**src/rtl/sub_pkg.sv**
```systemverilog
// Shared types and elaboration helpers for the digit-serial subtractor.
package sub_pkg;

  typedef enum logic [1:0] {
    ST_IDLE = 2'd0,
    ST_RUN  = 2'd1,
    ST_DONE = 2'd2
  } state_e;

  // Legal when the word splits into a whole number of digits of at least one bit.
  function automatic bit cfg_legal(int unsigned width, int unsigned digit);
    return (width >= 2) && (digit >= 1) && (digit <= width) && ((width % digit) == 0);
  endfunction

endpackage

```
**src/rtl/serial_sub_if.sv**
```systemverilog
// Start/done request bus between a requester and serial_sub.
interface serial_sub_if #(
  parameter int unsigned WIDTH = 16
);
  logic             start;
  logic [WIDTH-1:0] a;
  logic [WIDTH-1:0] b;
  logic             bi;
  logic             busy;
  logic             done;
  logic [WIDTH-1:0] d;
  logic             bo;
  logic             ovf;

  modport master (output start, a, b, bi, input busy, done, d, bo, ovf);
  modport slave  (input start, a, b, bi, output busy, done, d, bo, ovf);
endinterface

```
**src/rtl/digit_sub.sv**
```systemverilog
// Combinational DIGIT-bit ripple-borrow subtractor slice.
module digit_sub #(
  parameter int unsigned DIGIT = 4
) (
  input  logic [DIGIT-1:0] a_i,
  input  logic [DIGIT-1:0] b_i,
  input  logic             bin_i,
  output logic [DIGIT-1:0] d_o,
  output logic             bout_o,
  output logic             bmsb_in_o
);

  logic [DIGIT:0] brw;

  always_comb begin
    brw    = '0;
    d_o    = '0;
    brw[0] = bin_i;
    for (int i = 0; i < int'(DIGIT); i++) begin
      d_o[i]     = a_i[i] ^ b_i[i] ^ brw[i];
      brw[i + 1] = (~a_i[i] & (b_i[i] | brw[i])) | (b_i[i] & brw[i]);
    end
  end

  assign bout_o    = brw[DIGIT];
  assign bmsb_in_o = brw[DIGIT-1];

endmodule

```
**src/rtl/serial_sub.sv**
```systemverilog
// Digit-serial D = A - B - BI, DIGIT bits per clock, start/done handshake.
module serial_sub
  import sub_pkg::*;
#(
  parameter int unsigned WIDTH = 16,
  parameter int unsigned DIGIT = 4
) (
  input logic         clk_i,
  input logic         rst_ni,
  serial_sub_if.slave bus
);

  localparam int unsigned STEPS = WIDTH / DIGIT;
  localparam int unsigned CW    = (STEPS > 1) ? $clog2(STEPS) : 1;

  if (!cfg_legal(WIDTH, DIGIT)) begin : g_bad_cfg
    $error("serial_sub: illegal WIDTH/DIGIT combination");
  end

  state_e            state_q, state_d;
  logic [CW-1:0]     cnt_q;
  logic [WIDTH-1:0]  a_q, b_q, res_q;
  logic [WIDTH-1:0]  res_d;
  logic              brw_q;
  logic [WIDTH-1:0]  d_q;
  logic              bo_q, ovf_q, busy_q, done_q;
  logic              busy_d, done_d;
  logic              load, step, last, fin;
  logic [DIGIT-1:0]  dg_d;
  logic              dg_bout, dg_bmsb;

  assign last = (cnt_q == CW'(STEPS - 1));

  digit_sub #(.DIGIT(DIGIT)) u_digit (
    .a_i       (a_q[DIGIT-1:0]),
    .b_i       (b_q[DIGIT-1:0]),
    .bin_i     (brw_q),
    .d_o       (dg_d),
    .bout_o    (dg_bout),
    .bmsb_in_o (dg_bmsb)
  );

  // New digit enters at the top so the first (least significant) digit ends up at the bottom.
  assign res_d = (res_q >> DIGIT) | (WIDTH'(dg_d) << (WIDTH - DIGIT));

  always_ff @(posedge clk_i) begin
    if (!rst_ni) state_q <= ST_IDLE;
    else         state_q <= state_d;
  end

  always_comb begin
    state_d = state_q;
    unique case (state_q)
      ST_IDLE: if (bus.start) state_d = ST_RUN;
      ST_RUN:  if (last)      state_d = ST_DONE;
      ST_DONE: state_d = bus.start ? ST_RUN : ST_IDLE;
      default: state_d = ST_IDLE;
    endcase
  end

  always_comb begin
    load   = 1'b0;
    step   = 1'b0;
    fin    = 1'b0;
    busy_d = (state_d == ST_RUN);
    done_d = (state_d == ST_DONE);
    if (state_q == ST_RUN) begin
      step = 1'b1;
      fin  = last;
    end else begin
      load = bus.start;
    end
  end

  // Operand/result shifters and held outputs; results only move at completion.
  always_ff @(posedge clk_i) begin
    if (!rst_ni) begin
      a_q    <= '0;
      b_q    <= '0;
      res_q  <= '0;
      brw_q  <= 1'b0;
      cnt_q  <= '0;
      d_q    <= '0;
      bo_q   <= 1'b0;
      ovf_q  <= 1'b0;
      busy_q <= 1'b0;
      done_q <= 1'b0;
    end else begin
      if (load) begin
        a_q   <= bus.a;
        b_q   <= bus.b;
        brw_q <= bus.bi;
        cnt_q <= '0;
        res_q <= '0;
      end else if (step) begin
        a_q   <= a_q >> DIGIT;
        b_q   <= b_q >> DIGIT;
        brw_q <= dg_bout;
        cnt_q <= cnt_q + CW'(1);
        res_q <= res_d;
      end
      if (fin) begin
        d_q   <= res_d;
        bo_q  <= dg_bout;
        ovf_q <= dg_bout ^ dg_bmsb;
      end
      busy_q <= busy_d;
      done_q <= done_d;
    end
  end

  assign bus.busy = busy_q;
  assign bus.done = done_q;
  assign bus.d    = d_q;
  assign bus.bo   = bo_q;
  assign bus.ovf  = ovf_q;

endmodule

```
**src/flat_wrapper.sv**
```systemverilog
// flat-port wrapper written by rule: the top's interface ports become plain ports
module serial_sub_flat import sub_pkg::*;
#(
  parameter int unsigned WIDTH = 16,
  parameter int unsigned DIGIT = 4
)
  (clk_i, rst_ni, bus_start, bus_a, bus_b, bus_bi, bus_busy, bus_done, bus_d, bus_bo, bus_ovf);
  serial_sub_if #(.WIDTH(WIDTH)) bus_i ();
  input logic clk_i;
  input logic rst_ni;
  input wire logic [$bits(bus_i.start)-1:0] bus_start;
  input wire logic [$bits(bus_i.a)-1:0] bus_a;
  input wire logic [$bits(bus_i.b)-1:0] bus_b;
  input wire logic [$bits(bus_i.bi)-1:0] bus_bi;
  output wire logic [$bits(bus_i.busy)-1:0] bus_busy;
  output wire logic [$bits(bus_i.done)-1:0] bus_done;
  output wire logic [$bits(bus_i.d)-1:0] bus_d;
  output wire logic [$bits(bus_i.bo)-1:0] bus_bo;
  output wire logic [$bits(bus_i.ovf)-1:0] bus_ovf;
  assign bus_i.start = bus_start;
  assign bus_i.a = bus_a;
  assign bus_i.b = bus_b;
  assign bus_i.bi = bus_bi;
  assign bus_busy = bus_i.busy;
  assign bus_done = bus_i.done;
  assign bus_d = bus_i.d;
  assign bus_bo = bus_i.bo;
  assign bus_ovf = bus_i.ovf;
  serial_sub #(.WIDTH(WIDTH), .DIGIT(DIGIT)) u_core (.clk_i(clk_i), .rst_ni(rst_ni), .bus(bus_i));
endmodule
```
**config.mk**
```make
export PLATFORM = ihp-sg13g2
export DESIGN_NAME = serial_sub_flat
export DESIGN_NICKNAME = d
export VERILOG_FILES = /design/src/rtl/sub_pkg.sv /design/src/rtl/serial_sub_if.sv /design/src/rtl/digit_sub.sv /design/src/rtl/serial_sub.sv /design/src/flat_wrapper.sv
export SDC_FILE = /design/constraint.sdc
export NUM_CORES = 1
export LEC_CHECK = 0
export ABC_AREA = 1
export BUFFER_PORTS_ARGS = -buffer_cell sg13g2_buf_2
export CAP_MARGIN = 25
export CORE_AREA = 18 18 208 117
export CTS_BUF_LIST = sg13g2_buf_2
export DETAILED_ROUTE_END_ITERATION = 12
export DIE_AREA = 0 0 226 135
export PLACE_DENSITY = 0.56
export SLEW_MARGIN = 20
export SYNTH_ARGS = -nofsm -noshare
export SYNTH_HDL_FRONTEND = slang
export SYNTH_HIERARCHICAL = 1
export SYNTH_SLANG_ARGS = --single-unit
```
**constraint.sdc**
```tcl
create_clock -name clk_i -period 3.1 [get_ports clk_i]
set_clock_uncertainty 0.2 [all_clocks]
set_input_delay 0.62 -clock clk_i [delete_from_list [all_inputs] [get_ports clk_i]]
set_output_delay 0.62 -clock clk_i [all_outputs]
set_load 0.1 [all_outputs]
```
==> run metrics, run 1 <==
status complete, but fails checks; failing checks fanout limit; hold_ws 0.1015 ns; drt drc 0; Metal4 Resource Use GR 0.08982%; tap cells 0; Clk network pwr share 19.7%; largest net degree at the start of global routing 17; Gate Count Post-Synth 417; vias in the first global route 3019; final setup fails 0; top-area cell type share of the netlist area 52.71%; die height 135 um; CTS Sinks 67; nets 603; sequential share of power 71.2%; Crit path arrival time 1.77 ns; # rows 25; Lkg Pwr 670.3 nW; RSZ-0062 raised after global routing false; Netlist cell types 22; clk slew on worst S/H paths 0.08 ns; DP Wirelength 8.574 mm; Clock Path Buffers 2; count leader, synth nand2_1; Pwr per Cell Area 228.9 mW/mm^2; starting DRC count in detailed routing 93; Root Driver buf_2; synth top area cells dfrbpq_1 53%, nand2_1 9.9%, nand3_1 7.9%; VDD IR-drop max 4.775 mV; Antenna Diode Count 0; final hold viol count 0; synthesis warning total 5; post-route minimum period 1.754 ns; Comb pwr share 9.1%; final core utilization 41.38%; P_int 1.377 mW; crit path kind flip-flop to flip-flop; synth-to-layout area growth 19.06%; Post-synth top flop dfrbpq_1; CP Max Fanout 8; Core Region 0.01792 sq mm; Startpoint Class flip-flop; worst hold path cell count 2; pins over their fanout limit 1; clock buffer count from CTS 17; DP Area 0.007189 sq mm; worst skew pair latency 0.34 ns; fillers 1178; Maximum Capacitance Violations 0; die area 0.03051 sq mm; R2R cell count 9; Hold Buf Count CTS 0; top post-synthesis cells by count 85 x nand2_1, 67 x dfrbpq_1, 59 x nor2_1; routed vias/inst 4.837; Ports 56; cts repair resizes 0; Mapped Area 0.006227 sq mm; Max Freq 570.1 MHz; GP Congestion 0.4870; Sw Share 18.83%; routed len/inst 19.35 um; first-pass GRT wire length 18.28 mm; die width 226 um; Initial Util 34.75%; # port buffers 55; period utilisation layout 56.58%; HP Class flip-flop to flip-flop; number of synthesized register bits 67; Metal2 Usage GRT 12.92%; Slew Limit Fails 0; H-tree Lvls 4; Routed WL 11.19 mm; Placed Instances 548; CP required 3.12 ns; Routed Antenna Nets 0; total grt overflow 0; GRT busiest layer Metal2; leading area contributor after synthesis dfrbpq_1; routed via count 2796; sequential fraction of the synthesis area 52.71%; P_sw 0.3195 mW; Rel. slew slack 84.18%; DR pass1 iterations 4; post-CTS setup buffers 0; worst slew pin tran 0.3966 ns; post-route insts no fill 578; final setup TNS 0 ns; synthesized area per cell 14.93 sq um; grt Metal3 use 8.408%; fraction of layout cells with a size suffix above 1 14.88%; crit path capture type flip-flop; initial antenna violation count 0; CTS tree done; Finished Cell Area 0.007414 sq mm; total track usage 5.205%
-- final cells by class --
type                    instances  area, sq um  area share (%)
flip-flops and latches         67         3282           44.27
multi-input cells             304         2546           34.34
repair buffers                 90        753.0           10.16
tie cells                      67        486.3           6.559
clock buffers                  17        154.2           2.080
inverters                      20        121.6           1.640
clock inverters                13        70.76          0.9545
-- flip-flops by register name, summed over array words and instances, names as in the netlist --
name / count
u_core/a_q: 16
u_core/b_q: 16
u_core/bus.d: 16
u_core/res_q: 12
u_core/cnt_q: 2
u_core/state_q: 2
u_core/brw_q: 1
u_core/bus.bo: 1
u_core/bus.ovf: 1
-- cell families after synthesis --
kind of cell / after synthesis / synth area share [%]
compound gates: 23 / 3.379
xor+xnor: 5 / 1.166
buf+inv: 45 / 6.294
flops: 67 / 52.71
other cells: 1 / 0.1166
simple gates: 276 / 36.33
-- stage by stage --
step | total power, mW | worst slack, ns
global placement | 1.384 | 1.224
finish | 1.697 | 1.346
detailed placement | 1.385 | 1.181
floorplan | 1.341 | 1.684
global route | 1.774 | 1.149
CTS | 1.713 | 1.332
-- critical path, cell delays in order, from the launching register on --
cell and delay (ns):
dfrbpq_1 0.21, nand2_2 0.07, buf_1 0.16, buf_1 0.18, buf_1 0.18, buf_1 0.20
buf_1 0.18, nand3_1 0.11, nor2b_1 0.10, nor2b_1 0.04
-- cell usage in the layout (no fill, tap or decap), drive strengths merged --
| cell type | count |
|---|---|
| tiehi | 67 |
| a22oi | 1 |
| buf | 107 |
| o21ai | 1 |
| a21oi | 21 |
| nor2b | 50 |
| nor2 | 61 |
| xor2 | 3 |
| nor3 | 19 |
| nand2b | 1 |
| xnor2 | 2 |
| nand3 | 54 |
| dfrbpq | 67 |
| nand2 | 91 |
| inv | 33 |
-- power by group through the flow --
stage          Clock, mW  Combinational [mW]  Sequential, mW
2_1_floorplan          0               0.111            1.23
3_3_place_gp           0               0.155            1.23
3_5_place_dp           0               0.155            1.23
4_1_cts            0.350               0.156            1.21
5_1_grt            0.390               0.177            1.21
6_report           0.334               0.155            1.21
-- layer usage --
metal	routed length (um)	part of all wire [%]	vias to the layer above
Metal3	4900	44	21
Metal4	85	0.76	0
Metal1	-	-	1617
Metal2	6200	55	1158
Metal5	0	0	-
-- path summary, 6_finish.rpt --
check | start | endpoint | slack (ns)
max | u_core/state_q[0] | u_core/a_q[2] | 1.35
min | u_core/cnt_q[1] | u_core/cnt_q[1] | 0.10
max reg2reg | u_core/state_q[0] | u_core/a_q[2] | 1.35
min reg2reg | u_core/cnt_q[1] | u_core/cnt_q[1] | 0.10
Power figures use the tool's default switching activity.
==> inputs of run 2 (changes only) <==
ABC_AREA = 0   (was 1)
CORE_AREA = 18 18 206 116   (was 18 18 208 117)
DIE_AREA = 0 0 224 134   (was 0 0 226 135)
clock period = 1.7 ns   (was 3.1 ns; I/O delays follow)
==> run 2 against run 1 <==
The run still ends with fanout limit unresolved; final area rose by 0.76%; count of clock-buffer cells in the layout unchanged; flip-flop and latch count is the same; non-clock buffer count is 11 higher; clock power up 83%; total power up 90%; sequential power increased by 85%.
==> run metrics, run 2 <==
status complete, but fails checks; failing checks fanout limit; count leader, synth dfrbpq_1; Netlist cell types 30 (+36%); most frequent cells in the layout 75 x buf_2, 67 x dfrbpq_1, 67 x tiehi; crit path capture type flip-flop; GP Congestion 0.4837 (-0.68%); nets 556 (-7.8%); total grt overflow 0 (unchanged); Max Freq 651.6 MHz (+14%); clk slew on worst S/H paths 0.06 ns (-0.02 ns); routed vias/inst 5.224 (+8.0%); max incr delay on CP 0.24 ns (+0.03 ns); Antenna Diode Count 0 (unchanged); Routed WL 12.39 mm (+11%); crit path kind flip-flop to flip-flop; Pwr per Cell Area 431.0 mW/mm^2 (+88%); Post-synth top flop dfrbpq_1; synth-to-layout area growth 22.60%; Lkg Pwr 662.4 nW (-1.2%); P_sw 0.6327 mW (+98%); die width 224 um (-0.88%); starting DRC count in detailed routing 164 (+76%); routed len/inst 23.34 um (+21%); routed via count 2774 (-0.79%); top-area cell type share of the netlist area 53.87% (+1.2 points); Buf+Inv Stages, Crit Path 0 (-5); fraction of layout cells with a size suffix above 1 15.07% (+0.19 points); final setup TNS 0 ns (unchanged); Slew Limit Fails 0 (unchanged); commonest non-fill, non-tap cell in the layout buf_2; die height 134 um (-0.74%); # port buffers 55 (unchanged); Clock Path Buffers 2 (unchanged); # rows 25 (unchanged); Comb pwr share 11.4% (+2.3 points); Clk network pwr share 19.0% (-0.7 points); Maximum Capacitance Violations 0 (unchanged); H-tree Lvls 4 (unchanged); Root Driver buf_2; synth top area cells dfrbpq_1 54%, mux2_1 7.4%, nor2_1 7.3%; synthesized area per cell 16.97 sq um (+14%); Hold Startpoint bus_a[6]; Routed Antenna Nets 0 (unchanged); number of synthesized register bits 67 (unchanged); CP max stage cell a221oi_1; Startpoint Class flip-flop; Critical Path Most Common Cell nor3_1; total track usage 5.745% (+0.54 points); Mapped Area 0.006093 sq mm (-2.2%); initial antenna violation count 0 (unchanged); Ports 56 (unchanged); largest net degree at the start of global routing 17 (unchanged); cts repair resizes 0 (unchanged); DR pass1 iterations 4 (unchanged); Core Region 0.01774 sq mm (-1.0%); tap cells 0 (unchanged); CP top delay family simple AND/OR/NAND/NOR gates; period utilisation layout 90.27% (+34 points); RSZ-0062 raised after global routing false; Rel. slew slack 88.95% (+4.8 points); Crit Reg-Reg Startpoint u_core/brw_q; vias in the first global route 2981 (-1.3%); CP required 1.72 ns (-1.40 ns); Gate Count Post-Synth 359 (-14%); sequential fraction of the synthesis area 53.87% (+1.2 points); first-pass GRT wire length 19.28 mm (+5.5%); P_int 2.586 mW (+88%); final hold viol count 0 (unchanged); final core utilization 42.12% (+0.74 points); worst skew pair latency 0.34 ns (about the same); crit-path cells nand2b_2 > a221oi_1 > nand3b_1 > nand3_1 > xor2_1 > nor3_1 > nor3_1; DP Wirelength 9.725 mm (+13%); synthesis warning total 5 (unchanged); top post-synthesis cells by count 67 x dfrbpq_1, 61 x nor2_1, 39 x a21oi_1; CTS Sinks 67 (unchanged); drt drc 0 (unchanged); Sw Share 19.65% (+0.82 points); origin of the worst setup path u_core/brw_q; leading area contributor after synthesis dfrbpq_1; clock buffer count from CTS 17 (unchanged); Initial Util 34.35% (-0.40 points); CP Max Fanout 5 (-3); final setup fails 0 (unchanged); pins over their fanout limit 1 (unchanged); HP Class input pin to flip-flop; VDD IR-drop max 4.128 mV (-14%); sequential share of power 69.6% (-1.6 points); Crit path arrival time 1.55 ns (-0.22 ns); die area 0.03002 sq mm (-1.6%); worst slew pin tran 0.2770 ns (-0.1197 ns); CTS tree done; post-route minimum period 1.535 ns (-0.2194 ns)
==> run 2: cell types whose count changed after synthesis, moves of 18 or more <==
cell	previous run	this run
a21oi_1	21	39
nand2_1	85	28
o21ai_1	1	20
nor2b_1	50	2
mux2_1	0	25
nand3_1	54	18
==> run 2: area by class of cell <==
| cell class | count | area (sq um) |
|---|---|---|
| Tie cell | 67 | 486.3 |
| Sequential cell | 67 | 3282 |
| Clock inverter | 13 | 70.76 |
| Clock buffer | 17 | 154.2 |
| Multi-Input combinational cell | 262 | 2529 |
| Timing Repair Buffer | 101 | 919.9 |
| Inverter | 4 | 27.22 |
| Fill cell | 1135 | 10270 |
==> run 2: worst paths after layout <==
| path | end | slack [ns] | depth (start not counted) |
|---|---|---|---|
| min | u_core/a_q[6] | 0.08 | 4 |
| max reg2reg | u_core/bus.ovf | 0.17 | 7 |
| max | u_core/bus.ovf | 0.17 | 7 |
| min reg2reg | u_core/res_q[4] | 0.11 | 2 |
==> run 2: timing repair <==
action,in CTS,in global routing
endpoints found under the setup margin,0,1
endpoints found under the hold margin,0,9
setup buffers,0,0
hold buffers,0,9
==> run 2: cell families after synthesis <==
| family | after synthesis | share of synthesized area (%) |
|---|---|---|
| muxes | 25 | 7.445 |
| AOI/OAI and AO/OA | 64 | 9.826 |
| xor gates and xnor gates | 8 | 1.906 |
| DFF | 67 | 53.87 |
| and+or+nand+nor | 165 | 22.34 |
| buffers and inverters | 29 | 4.497 |
| other | 1 | 0.1191 |
==> run 2: through the flow <==
| stage | worst slack [ns] | power, mW | instances | hold slack (ns) | cell area [sq um] |
|---|---|---|---|---|---|
| 2_1_floorplan | 0.3102 | 2.528 | 425 | 0.07556 | 6572 |
| 3_3_place_gp | 0.2837 | 2.626 | 492 | 0.08847 | 7098 |
| 3_5_place_dp | 0.1871 | 2.634 | 492 | 0.09057 | 7098 |
| 4_1_cts | 0.1613 | 3.234 | 522 | 0.004363 | 7323 |
| 5_1_grt | 0.01051 | 3.368 | 531 | 0.02092 | 7470 |
| 6_report | 0.1654 | 3.219 | 531 | 0.08324 | 7470 |
==> run 2: per-layer routing <==
metal | global-route usage (%) | share of wire [%] | vias to the layer above | wire length [um]
Metal1 | - | - | 1536 | -
Metal2 | 12.41 | 48 | 1216 | 5979
Metal3 | 10.74 | 51 | 22 | 6354
Metal4 | 0 | 0.48 | 0 | 60
Metal5 | 0 | 0 | - | 0
==> run 2: power by group through the flow <==
stage          logic [mW]  clock network, mW  registers, mW
2_1_floorplan       0.254                  0           2.27
3_3_place_gp        0.348                  0           2.28
3_5_place_dp        0.352                  0           2.28
4_1_cts             0.355              0.638           2.24
5_1_grt             0.412              0.713           2.24
6_report            0.365              0.612           2.24
==> run 2: tightest hold or removal path: stages <==
cell and delay (ns):
buf_2 0.06, mux2_1 0.11, nor2_1 0.05, nor3_1 0.04
